## config.mk

```make
export PLATFORM = ihp-sg13g2
export DESIGN_NAME = proto_tx_arbiter
export DESIGN_NICKNAME = d
export VERILOG_FILES = /design/src/rtl/proto_tx_arbiter.sv
export SDC_FILE = /design/constraint.sdc
export NUM_CORES = 1
export LEC_CHECK = 0
export ABC_AREA = 1
export ABC_CLOCK_PERIOD_IN_PS = 2100
export BUFFER_PORTS_ARGS = -buffer_cell sg13g2_buf_2
export CAP_MARGIN = 20
export CORE_MARGIN = 22
export CORE_UTILIZATION = 56
export DETAILED_ROUTE_END_ITERATION = 8
export GPL_ROUTABILITY_DRIVEN = 0
export PLACE_DENSITY = 0.81
export SLEW_MARGIN = 0
export SYNTH_ARGS = -nofsm -noshare
export SYNTH_HDL_FRONTEND = slang
export SYNTH_SLANG_ARGS = --single-unit
```

## constraint.sdc

```tcl
create_clock -name clk -period 2.1 [get_ports clk]
set_input_delay 0.42 -clock clk [delete_from_list [all_inputs] [get_ports clk]]
set_output_delay 0.42 -clock clk [all_outputs]
set_load 0.01 [all_outputs]
```

## src/rtl/proto_tx_arbiter.sv

```systemverilog
// proto_tx_arbiter
// Round-robin arbiter plus serial transaction sequencer for one shared link.
// A granted requester's word is sent as a start bit followed by the data,
// MSB first. The block then waits a bounded time for rx_ack and reports
// done or err back to that requester.
module proto_tx_arbiter #(
    parameter int N_REQ   = 4,
    parameter int DATA_W  = 8,
    parameter int TIMEOUT = 15
) (
    input  logic                      clk,
    input  logic                      rstn,
    input  logic [N_REQ-1:0]          req,
    input  logic [N_REQ*DATA_W-1:0]   data,
    output logic [N_REQ-1:0]          gnt,
    output logic [N_REQ-1:0]          done,
    output logic [N_REQ-1:0]          err,
    output logic                      tx_out,
    input  logic                      rx_ack,
    output logic                      busy
);

    localparam int IDX_W  = $clog2(N_REQ);
    localparam int BIT_W  = $clog2(DATA_W + 1);
    localparam int WAIT_W = $clog2(TIMEOUT + 1);

    // Last SEND slot (slot 0 is the start bit) and last WAIT count before timeout.
    localparam logic [BIT_W-1:0]  LAST_BIT  = BIT_W'(DATA_W);
    localparam logic [WAIT_W-1:0] LAST_WAIT = WAIT_W'(TIMEOUT - 1);

    typedef enum logic [1:0] {
        S_IDLE = 2'd0,
        S_SEND = 2'd1,
        S_WAIT = 2'd2,
        S_DONE = 2'd3
    } state_t;

    state_t              r_state;
    state_t              w_next_state;
    logic [BIT_W-1:0]    r_bit_cnt;
    logic [WAIT_W-1:0]   r_wait_cnt;
    logic [IDX_W-1:0]    r_winner;
    logic [IDX_W-1:0]    r_ptr;
    logic [DATA_W-1:0]   r_shift;
    logic                r_ack_ok;

    logic                w_any;
    int                  w_win_idx;
    logic [IDX_W-1:0]    w_winner;

    // Round-robin search: the requester at the smallest offset from r_ptr wins.
    always_comb begin
        w_any     = 1'b0;
        w_win_idx = 0;
        // Walking downward means the last hit, which is the smallest offset, is kept.
        for (int i = N_REQ - 1; i >= 0; i--) begin
            if (req[(int'(r_ptr) + i) % N_REQ]) begin
                w_any     = 1'b1;
                w_win_idx = (int'(r_ptr) + i) % N_REQ;
            end
        end
    end

    assign w_winner = IDX_W'(w_win_idx);
    assign busy     = (r_state != S_IDLE);

    // State register.
    always_ff @(posedge clk or negedge rstn) begin
        // NOTE: sequential state uses non-blocking assignments so every register
        // samples the values from before the edge, whatever order the statements are in.
        if (!rstn) begin
            r_state <= S_IDLE;
        end else begin
            r_state <= w_next_state;
        end
    end

    // Next-state logic and per-state outputs.
    always_comb begin
        // NOTE: every output gets a default before the case, so no path leaves
        // one unassigned and no latch is inferred.
        w_next_state = r_state;
        gnt          = '0;
        done         = '0;
        err          = '0;
        tx_out       = 1'b0;
        case (r_state)
            S_IDLE: begin
                // Grant is gated by rstn so that asserting reset drops it at once.
                if (w_any && rstn) begin
                    gnt[w_winner] = 1'b1;
                    w_next_state  = S_SEND;
                end
            end
            S_SEND: begin
                tx_out = (r_bit_cnt == '0) ? 1'b1 : r_shift[DATA_W-1];
                if (r_bit_cnt == LAST_BIT) begin
                    w_next_state = S_WAIT;
                end
            end
            S_WAIT: begin
                if (rx_ack || (r_wait_cnt == LAST_WAIT)) begin
                    w_next_state = S_DONE;
                end
            end
            S_DONE: begin
                done[r_winner] = r_ack_ok;
                err[r_winner]  = ~r_ack_ok;
                w_next_state   = S_IDLE;
            end
            default: begin
                w_next_state = S_IDLE;
            end
        endcase
    end

    // Datapath: latch the winner, shift data out, count wait cycles, move the pointer.
    always_ff @(posedge clk or negedge rstn) begin
        // NOTE: the latched data word is cleared on reset along with the control
        // registers, so nothing left over from an aborted transaction stays visible.
        if (!rstn) begin
            r_bit_cnt  <= '0;
            r_wait_cnt <= '0;
            r_winner   <= '0;
            r_ptr      <= '0;
            r_shift    <= '0;
            r_ack_ok   <= 1'b0;
        end else begin
            case (r_state)
                S_IDLE: begin
                    if (w_any) begin
                        r_shift   <= data[w_win_idx*DATA_W +: DATA_W];
                        r_winner  <= w_winner;
                        r_bit_cnt <= '0;
                    end
                end
                S_SEND: begin
                    // The start-bit slot leaves the word in place so its MSB is next.
                    if (r_bit_cnt != '0) begin
                        r_shift <= r_shift << 1;
                    end
                    if (r_bit_cnt == LAST_BIT) begin
                        r_bit_cnt  <= '0;
                        r_wait_cnt <= '0;
                    end else begin
                        r_bit_cnt <= r_bit_cnt + 1'b1;
                    end
                end
                S_WAIT: begin
                    // An ack in the final allowed cycle still counts as success.
                    if (rx_ack) begin
                        r_ack_ok <= 1'b1;
                    end else if (r_wait_cnt == LAST_WAIT) begin
                        r_ack_ok <= 1'b0;
                    end else begin
                        r_wait_cnt <= r_wait_cnt + 1'b1;
                    end
                end
                S_DONE: begin
                    r_ptr      <= IDX_W'((int'(r_winner) + 1) % N_REQ);
                    r_wait_cnt <= '0;
                end
                default: begin
                    r_bit_cnt  <= '0;
                    r_wait_cnt <= '0;
                end
            endcase
        end
    end

endmodule
```

# Yosys cells after proc, flatten, opt, wreduce, memory -nomap -nowiden
# Cells that the tools add are included.
# op_classes
eq_ne	12
multipliers	0
mux	45
bitwise_logic	6
reduce_logical	20
magnitude_cmp	8
n_shift	1
n_div	0
add_sub_neg	6
# op_table
operator	n
29-bit two-way mux	4
4-bit two-way mux	9
32-bit by 32-bit variable part select with 8-bit output	1
1-bit two-way mux	17
8-bit two-way mux	2
8-bit one-hot mux with 2 select lines	1
2-bit inequality test (second input constant)	7
3-bit by 4-bit < comparator with 1-bit output (second input constant)	3
4-bit one-hot mux with 3 select lines	1
2-bit by 3-bit < comparator with 1-bit output (second input constant)	3
4-bit by 1-bit adder with 4-bit output (second input constant)	2
4-bit AND	2
1-bit binary-select mux with 2-bit select	4
4-bit == test (second input constant)	2
2-bit one-hot mux with 4 select lines	1
4-bit one-hot mux with 2 select lines	1
2-bit two-way mux	3
2-bit AND reduction	3
3-bit AND reduction	2
2-bit nonzero test	3
2-bit OR reduction	3
2-bit by 1-bit adder with 2-bit output (second input constant)	2
2-bit adder (second input constant)	2
1-bit demux with 2-bit select	2
other kinds (12)	18
# totals
romBits	0
mem_bits_rw	0
latchBits	0
memories	0
reg_bits	23
output_inout_bits	14

# Depth between registers and ports, before layout
# Gate-level depths: netlist of the first run.
# logic_depth
ltp_word	16
ltp_mapped	17
ltp_nobuf	16

# Worst setup path before layout of the first run
# Ideal clock, no wire load.
# synth_path
path_type	input-to-output
start	in req[2]
end	out gnt[0]
path_slack_ns	0.532
path_buffers	1
stages	11
t_required_ns	1.680
arrival_time_ns	1.148
cell_sequence	inv_1 nand2_1 nand2_2 nor2_2 nor2_2 nand2_2 nand2_1 nand2_2 nand2_2 buf_8 nor3_1
# synth_via
elab_chain_cells	13
word_cells_on_any_way	27
classes_between	order compare (2); mux (23); reduce/logical (2)
# synth_lines
element	line_no	text
from (decl)	13	input logic [N_REQ-1:0] req,
1-bit binary-select mux with 2-bit select	57	if (req[(int'(r_ptr) + i) % N_REQ]) begin
1-bit two-way mux (not written as such) (2 in a row)	57	
29-bit two-way mux (4 in a row)	57	
2-bit by 3-bit < comparator with 1-bit output (not written as such) or 2-bit by 1-bit greater-or-equal comparator with 1-bit output (tied branches)	91	gnt[w_winner] = 1'b1;
1-bit logical AND (not written as such)	91	
1-bit two-way mux (not written as such)	91	
1-bit demux with 2-bit select	91	
4-bit two-way mux (*)	90	if (w_any && rstn) begin
4-bit two-way mux (*)	87	case (r_state)
to (decl)	15	output logic [N_REQ-1:0] gnt,
# Mark *: on every way between the ends. The rest lies on a longest branch, timed or not. The select of a mux whose other input is x is not followed.

# Final worst setup path of the first run
# layout_path
start	reg r_ptr[0]
end	out gnt[0]
# layout_via
elab_chain_cells	14
word_cells_on_any_way	30
classes_between	add/sub (3); order compare (2); mux (23); reduce/logical (2)
# layout_lines
element	line_no	text
from (decl)	43	logic [IDX_W-1:0] r_ptr;
from (signal assigned)	160	r_ptr <= IDX_W'((int'(r_winner) + 1) % N_REQ);
2-bit adder	57, 59	
1-bit binary-select mux with 2-bit select	57	
1-bit two-way mux (not written as such) (2 in a row)	57	
29-bit two-way mux (4 in a row)	57	
2-bit by 3-bit < comparator with 1-bit output (not written as such) or 2-bit by 1-bit greater-or-equal comparator with 1-bit output (tied branches)	91	
1-bit logical AND (not written as such)	91	
1-bit two-way mux (not written as such)	91	
1-bit demux with 2-bit select	91	
4-bit two-way mux (*)	90	
4-bit two-way mux (*)	87	
# Marked as above.

==> results of run 1 <==
[cell type report]
class | instances | area, sq um | area share [%]
inverter | 47 | 274 | 7.29
multi-input combinational | 196 | 1720 | 45.7
timing repair buffer | 64 | 561 | 14.9
clock inverter | 1 | 5.44 | 0.145
sequential | 23 | 1130 | 30.0
clock buffer | 5 | 72.6 | 1.93
[synthesized netlist by cell type]
library cell / instances
nand2b_1: 4
nand4_1: 2
nor3_2: 4
inv_2: 3
a21oi_1: 15
nand3b_1: 1
nand2_1: 60
inv_1: 43
nor2_2: 5
buf_4: 1
xor2_1: 1
a21oi_2: 1
o21ai_1: 8
xnor2_1: 1
nand2_2: 16
a22oi_1: 3
nor2b_1: 14
dfrbpq_1: 23
nand3_1: 13
mux2_1: 1
and2_1: 1
buf_8: 2
inv_8: 1
buf_1: 1
buf_16: 1
nor2_1: 31
nor3_1: 15
[power by group through the flow]
stage               Combinational (uW)  Sequential [uW]  Clock (uW)
finish                            1390              961         183
global route                      1570              977         203
CTS                               1390              961         186
detailed placement                1380              968           0
global placement                  1360              965           0
floorplan                         1170              950           0
[state kept, by name, indices dropped and copies added, names as in the netlist]
register	flops
r_shift	8
r_bit_cnt	4
r_wait_cnt	4
r_ptr	2
r_state	2
r_winner	2
r_ack_ok	1
[worst max-delay path, cell delays in order (launching register included)]
cell and delay (ns):
dfrbpq_1 0.19, buf_2 0.16, inv_8 0.05, nand2_1 0.05
nand2_2 0.06, and2_1 0.10, nand3_1 0.07, nand2_1 0.10
nor2_2 0.16, nand2_1 0.15, nor3_1 0.11, buf_2 0.12
[through the flow]
stage          worst slack, ns  power [uW]  hold WS, ns  cells
2_1_floorplan            0.532        2120        0.271    271
3_3_place_gp             0.238        2320        0.278    330
3_5_place_dp             0.252        2350        0.284    330
4_1_cts                 0.0864        2540        0.298    336
5_1_grt                 0.0313        2750        0.312    336
6_report                 0.183        2530        0.295    336
[metal layers]
layer	track usage [%]	up-vias	share of wire (%)
Metal1	-	988	-
Metal3	10.4	24	46
Metal2	16.2	781	52
Metal4	0	0	1.4
Metal5	0	-	0
[cells by family after synthesis]
kind of cell / Yosys count
compound gates: 27
simple gates: 166
buf+inv: 52
xor+xnor: 2
flops: 23
mux: 1
[timing repair]
item                                   in CTS  in global routing
endpoints found under the hold margin       0                  0
setup endpoints to repair                   0                  4
gates resized for setup                     0                  1
[final timing paths]
kind                                           to              startpoint  cells past startpoint  slack, ns
max reg2reg                r_shift[7]$_DFFE_PN0P_    r_ptr[0]$_DFFE_PN0P_                     15       0.43
min                        r_shift[6]$_DFFE_PN0P_  r_shift[6]$_DFFE_PN0P_                      2       0.29
max                                        gnt[0]    r_ptr[0]$_DFFE_PN0P_                     11       0.18
min reg2reg                r_shift[6]$_DFFE_PN0P_  r_shift[6]$_DFFE_PN0P_                      2       0.29
max in group asynchronous  r_shift[4]$_DFFE_PN0P_                    rstn                      3       1.13
min in group asynchronous  r_shift[5]$_DFFE_PN0P_                    rstn                      1       0.44
==> run metrics, run 1 <==
outcome finished, final reports clean; Area contributors post-synth dfrbpq_1 (35%), nand2_1 (13%), inv_1 (7.2%), nor2_1 (7.0%), nand2_2 (5.4%); Flop pwr share 38.0%; Metal2 Wirelength 3400 um; vias in the first global route 1802; die area 14400 sq um; initial antenna violation count 0; end-of-flow core utilization 69.0%; DRC 0; Avg Cell Area, Syn 11.9 sq um; cells after synthesis 271; largest net degree at the start of global routing 9; Metal4 wire len 90 um; Area Growth Syn to Fin 16.2%; IO Pins 53; most common cell after layout, fill and taps aside nand2_1; TritonCTS Buffers 5; Synth area leader dfrbpq_1; fin crit share 91.3%; Iteration-0 DRC Markers 91; Internal Power 1470 uW; Worst EP arrival 1.50 ns; DP Wirelength 5570 um; nets 376; skew final 0.00353 ns; number of H-tree levels 2; layout cell share with drive strength beyond 1 26.2%; clock group share of total power 7.2%; post-synth top area share 34.8%; first-pass GRT wire length 10400 um; Initial Util 59.4%; count of cell types in the netlist 27; Avg WL per Cell 19.3 um; Synth Warn # 1; FMAX 522 MHz; routed wire length 6500 um; Syn Nets 310; First-pass DRT Iterations 4; CTS tree built; max-slew violation count 0; GRT Overall Usage 6.45%; vias per cell 5.34; Core Region 5450 sq um; Well Taps 0; Least-Margin Pin Slew 0.212 ns; WP data required 1.68 ns; xor and xnor fraction of the mapped netlist area 0.898%; Root Buffer buf_4; Leak 0.123 uW; endpoints failing setup 0; Worst VDD drop 32.5 mV; Pwr Density 674 nW/um^2; setup TNS 0 ns; most frequent cells in the layout nand2_1 (60), buf_2 (53), inv_1 (44), nor2_1 (31), dfrbpq_1 (23); sw power 1060 uW; HP Class flip-flop to flip-flop; flops & latches, synth 23; Simple-Gate Fraction of Synth Area 43.8%; max-fanout violation count 0; CP startpoint kind flip-flop; Seq/Total Area, Yosys 34.8%; Finished Cell Area 3760 sq um; fin crit period 1.92 ns; Sw Ratio 41.9%; IO Port Bufs 52; hold buffers post-CTS 0; die height 120 um; Reg clk slew, reported paths 0.04 ns; fill cell count 298; largest family of logic cells by synthesized area simple AND/OR/NAND/NOR gates; synthesized area 3230 sq um; CTS sink cnt 23; RSZ-0062 raised after global routing false; mux share of post-synthesis cell area 0.561%; Compound-Gate Fraction of Synth Area 7.91%; placed inst area 3680 sq um; CP Class flip-flop to output port; Final Hold Fails 0; grt ovf 0; crit-path max FO 8; via count 1793; Metal3 WL post-DR 3010 um; Slew HR 91.5%; row count 19; Max Cap Violations 0; CP Capture Type output port; # diodes 0; Logic pwr share 54.8%; worst-skew pair later-pin latency 0.19 ns; post-route ant nets 0; die width 120 um; Post-CTS Setup Bufs 0; CTS Buffer Depth 2
Power figures use the tool's default switching activity.
==> inputs of run 2 (changes only) <==
ABC_CLOCK_PERIOD_IN_PS = 2200   (was 2100)
CORE_UTILIZATION = 54   (was 56)
PLACE_DENSITY = 0.78   (was 0.81)
clock period = 2.2 ns   (was 2.1 ns; I/O delays follow)
==> run metrics, run 2 (same netlist as run 1, synthesis figures left out) <==
Iteration-0 DRC Markers 41; Leak 0.147 uW; DRC 0; CP Class flip-flop to output port; placed inst area 3670 sq um; FMAX 519 MHz; end-of-flow core utilization 64.2%; Slew HR 90.7%; Well Taps 0; max-fanout violation count 0; IO Port Bufs 52; WP data required 1.76 ns; fin crit period 1.93 ns; crit-path max FO 8; GR Layer Usage Metal2 16.9%; # diodes 0; layout cell share with drive strength beyond 1 26.3%; vias per cell 5.24; Avg WL per Cell 19.2 um; Final Hold Fails 0; Core Region 5840 sq um; GRT Overall Usage 6.30%; most frequent cells in the layout nand2_1 (60), buf_2 (52), inv_1 (44), nor2_1 (31), dfrbpq_1 (22); Root Buffer buf_4; worst-skew pair later-pin latency 0.19 ns; RSZ-0062 raised after global routing false; Max Cap Violations 0; final hold slack 0.297 ns; via count 1756; die area 14700 sq um; number of H-tree levels 2; initial antenna violation count 0; Worst EP arrival 1.49 ns; die width 121 um; grt ovf 0; Pwr Density 642 nW/um^2; TritonCTS Buffers 5; largest net degree at the start of global routing 9; Metal4 Resource Use GR 0%; Reg clk slew, reported paths 0.04 ns; flop2flop setup slack 0.49 ns; post-route ant nets 0; CP startpoint kind flip-flop; HP Class flip-flop to flip-flop; CP Capture Type output port; max-slew violation count 0; nets 375; Worst VDD drop 8.20 mV; most common cell after layout, fill and taps aside nand2_1; CTS sink cnt 23; Least-Margin Pin Slew 0.232 ns; CTS tree built; Post-CTS Setup Bufs 0; IO Pins 53; grt peak-use layer Metal2; outcome finished, final reports clean; fin crit share 87.5%; Area Growth Syn to Fin 16.0%; setup TNS 0 ns; first-pass GRT wire length 10200 um; DP Wirelength 5360 um; leading registers by flop count r_shift (8), r_bit_cnt (4), r_wait_cnt (4); skew final 0.00322 ns; endpoints failing setup 0; max FFs per register 8; die height 121 um; CTS Buffer Depth 2; Initial Util 55.3%; row count 20; routed wire length 6450 um; Reg with most FFs r_shift; Finished Cell Area 3750 sq um; Metal3 usage in global routing 9.30%; hold buffers post-CTS 0; First-pass DRT Iterations 4; vias in the first global route 1747; Overall Power 2410 uW
## run 2: cell types whose count changed in the layout (fill, tap and decap cells not counted), sizes merged
cell	before	now
buf	69	68
## run 2: cell type report
| cell class | count | area [sq um] |
|---|---|---|
| inverters | 47 | 274 |
| clock inverters | 1 | 5.44 |
| multi-input cells | 196 | 1720 |
| repair buffers | 63 | 552 |
| fillers | 335 | 2090 |
| flip-flops and latches | 23 | 1130 |
| clock buffers | 5 | 72.6 |
## run 2: timing repair
item | in CTS | in global routing
hold endpoints to repair | 0 | 0
endpoints found under the setup margin | 0 | 1
gates resized for setup | 0 | 1
## run 2: report_power, final
group          switching, uW  internal [uW]
Sequential              96.4            837
Clock                   91.6           85.2
Combinational            819            480
Total                   1010           1400
## run 2: through the flow
step,worst slack (ns),std cells
after floorplan,0.592,271
after global placement,0.317,329
after detailed placement,0.322,329
after CTS,0.162,335
after global routing,0.0909,335
final,0.274,335
## run 2: metal layers
layer / part of all wire (%) / wire length, um / up-vias
Metal1: - / - / 985
Metal2: 55 / 3530 / 755
Metal3: 44 / 2860 / 16
Metal4: 0.81 / 52 / 0
Metal5: 0 / 0 / -
## run 2: path summary, 6_finish.rpt
kind                                        start                       end  depth (start not counted)
max                          r_ptr[0]$_DFFE_PN0P_                    gnt[3]                         10
min                        r_shift[6]$_DFFE_PN0P_    r_shift[6]$_DFFE_PN0P_                          2
max reg2reg                  r_ptr[0]$_DFFE_PN0P_    r_shift[7]$_DFFE_PN0P_                         15
min reg2reg                r_shift[6]$_DFFE_PN0P_    r_shift[6]$_DFFE_PN0P_                          2
max in group asynchronous                    rstn  r_bit_cnt[1]$_DFFE_PN0P_                          3
min in group asynchronous                    rstn    r_shift[1]$_DFFE_PN0P_                          1
## run 2: critical path, cell delays in order (launching register included)
cell and delay, ns:
dfrbpq_2 0.26, buf_1 0.15, xor2_1 0.15, nor2_2 0.07
nor2_1 0.08, nand2_2 0.06, nand2_2 0.08, buf_1 0.16
nand2_2 0.11, nor2_1 0.07, buf_2 0.09
==> inputs of run 3 (changes only) <==
CORE_UTILIZATION = 40   (was 54)
PLACE_DENSITY = 0.6   (was 0.78)
==> run metrics, run 3 (same netlist as run 1, synthesis figures left out) <==
Leak 0.267 uW; Least-Margin Pin Slew 0.258 ns; initial antenna violation count 0; row count 23; routed wire length 6740 um; First-pass DRT Iterations 4; Slew HR 89.7%; GRT Overall Usage 5.29%; Largest stage delay, worst path 0.32 ns; # placed instances 329; FMAX 494 MHz; CTS sink cnt 23; CTS tree built; CP Capture Type output port; WP data required 1.76 ns; largest net degree at the start of global routing 9; layout cell share with drive strength beyond 1 26.0%; # diodes 0; Post-CTS Setup Bufs 0; Worst EP arrival 1.58 ns; max-slew violation count 0; Root Buffer buf_4; Reg with most FFs r_shift; crit-path max FO 8; die area 17900 sq um; IO Pins 53; most common cell after layout, fill and taps aside nand2_1; hold buffers post-CTS 0; most frequent cells in the layout nand2_1 (60), buf_2 (52), inv_1 (44), nor2_1 (31), dfrbpq_1 (23); endpoints failing setup 0; end-of-flow core utilization 48.0%; Reg clk slew, reported paths 0.04 ns; die width 134 um; crit path cell chain buf_1, xor2_1, nor2_2, nor2_1, nand2_2, nand2_2, buf_1, nand2_2, nor2_1, buf_2; Final Hold Fails 0; vias per cell 5.16; vias in the first global route 1801; Area Growth Syn to Fin 15.9%; die height 134 um; DP Wirelength 5740 um; via count 1730; outcome finished, final reports clean; worst-skew pair later-pin latency 0.19 ns; Avg WL per Cell 20.1 um; Iteration-0 DRC Markers 73; setup TNS 0 ns; leading registers by flop count r_shift (8), r_bit_cnt (4), r_wait_cnt (4); nets 375; Well Taps 0; Metal3 WL post-DR 2860 um; HP Class flip-flop to flip-flop; skew final 0.00312 ns; Core Region 7800 sq um; Worst VDD drop 9.53 mV; CP Class flip-flop to output port; post-route ant nets 0; Metal4 wire len 53 um; CTS Buffer Depth 2; max FFs per register 8; number of H-tree levels 2; first-pass GRT wire length 10700 um; fin crit share 92.0%; Resized Gates After CTS 0; CP startpoint kind flip-flop; DRC 0; Non-Filler Instances 335; Crit path top cell by count nand2_2; RSZ-0062 raised after global routing false; grt ovf 0; Max Cap Violations 0; TritonCTS Buffers 5; placed inst area 3670 sq um; Initial Util 41.4%; Pwr Density 644 nW/um^2; IO Port Bufs 52; max-fanout violation count 0; fin crit period 2.02 ns; Metal2 Wirelength 3830 um; Finished Cell Area 3750 sq um; Crit-path slowest cell dfrbpq_1
## run 3: changes by cell type in the layout (fill, tap and decap cells not counted)
cell and change:
dfrbpq_1 +1, dfrbpq_2 -1
## run 3: area by class of cell
type                            instances  area (sq um)
Multi-Input combinational cell        196          1720
Clock buffer                            5          72.6
Inverter                               47           274
Timing Repair Buffer                   63           552
Clock inverter                          1          5.44
Sequential cell                        23          1130
Fill cell                             508          4060
## run 3: path summary, 6_finish.rpt
kind	from	to	slack, ns	depth (start not counted)
setup / recovery	r_ptr[0]$_DFFE_PN0P_	gnt[3]	0.18	10
hold / removal	r_shift[6]$_DFFE_PN0P_	r_shift[6]$_DFFE_PN0P_	0.30	2
setup reg to reg	r_ptr[0]$_DFFE_PN0P_	r_shift[5]$_DFFE_PN0P_	0.38	17
hold reg to reg	r_shift[6]$_DFFE_PN0P_	r_shift[6]$_DFFE_PN0P_	0.30	2
max in group asynchronous	rstn	r_shift[3]$_DFFE_PN0P_	1.22	3
min in group asynchronous	rstn	r_winner[0]$_DFFE_PN0P_	0.45	1
## run 3: through the flow
step	worst slack [ns]	hold slack, ns	total power (uW)
final	0.177	0.298	2410
after global routing	0.0251	0.314	2640
after CTS	0.168	0.301	2440
after detailed placement	0.287	0.287	2250
after global placement	0.284	0.286	2240
after floorplan	0.592	0.271	2020
## run 3: layer usage
layer | up-vias | share of wire (%) | GRT usage [%]
Metal5 | - | 0.059 | 0
Metal4 | 2 | 0.79 | 0
Metal3 | 12 | 42 | 7.92
Metal2 | 731 | 57 | 14.0
Metal1 | 985 | - | -
## run 3: where the power goes
| group | total (uW) | internal (uW) | switching [uW] |
|---|---|---|---|
| sequential | 929 | 835 | 94.1 |
| combinational | 1310 | 481 | 828 |
| clock | 177 | 85.2 | 91.3 |
| total | 2410 | 1400 | 1010 |
## run 3: worst max-delay path: cells and delay by family (launching register included)
| family | cells | cell delay, ns |
|---|---|---|
| simple gates | 6 | 0.45 |
| xor+xnor | 1 | 0.14 |
| flops | 1 | 0.32 |
| buf+inv | 3 | 0.46 |
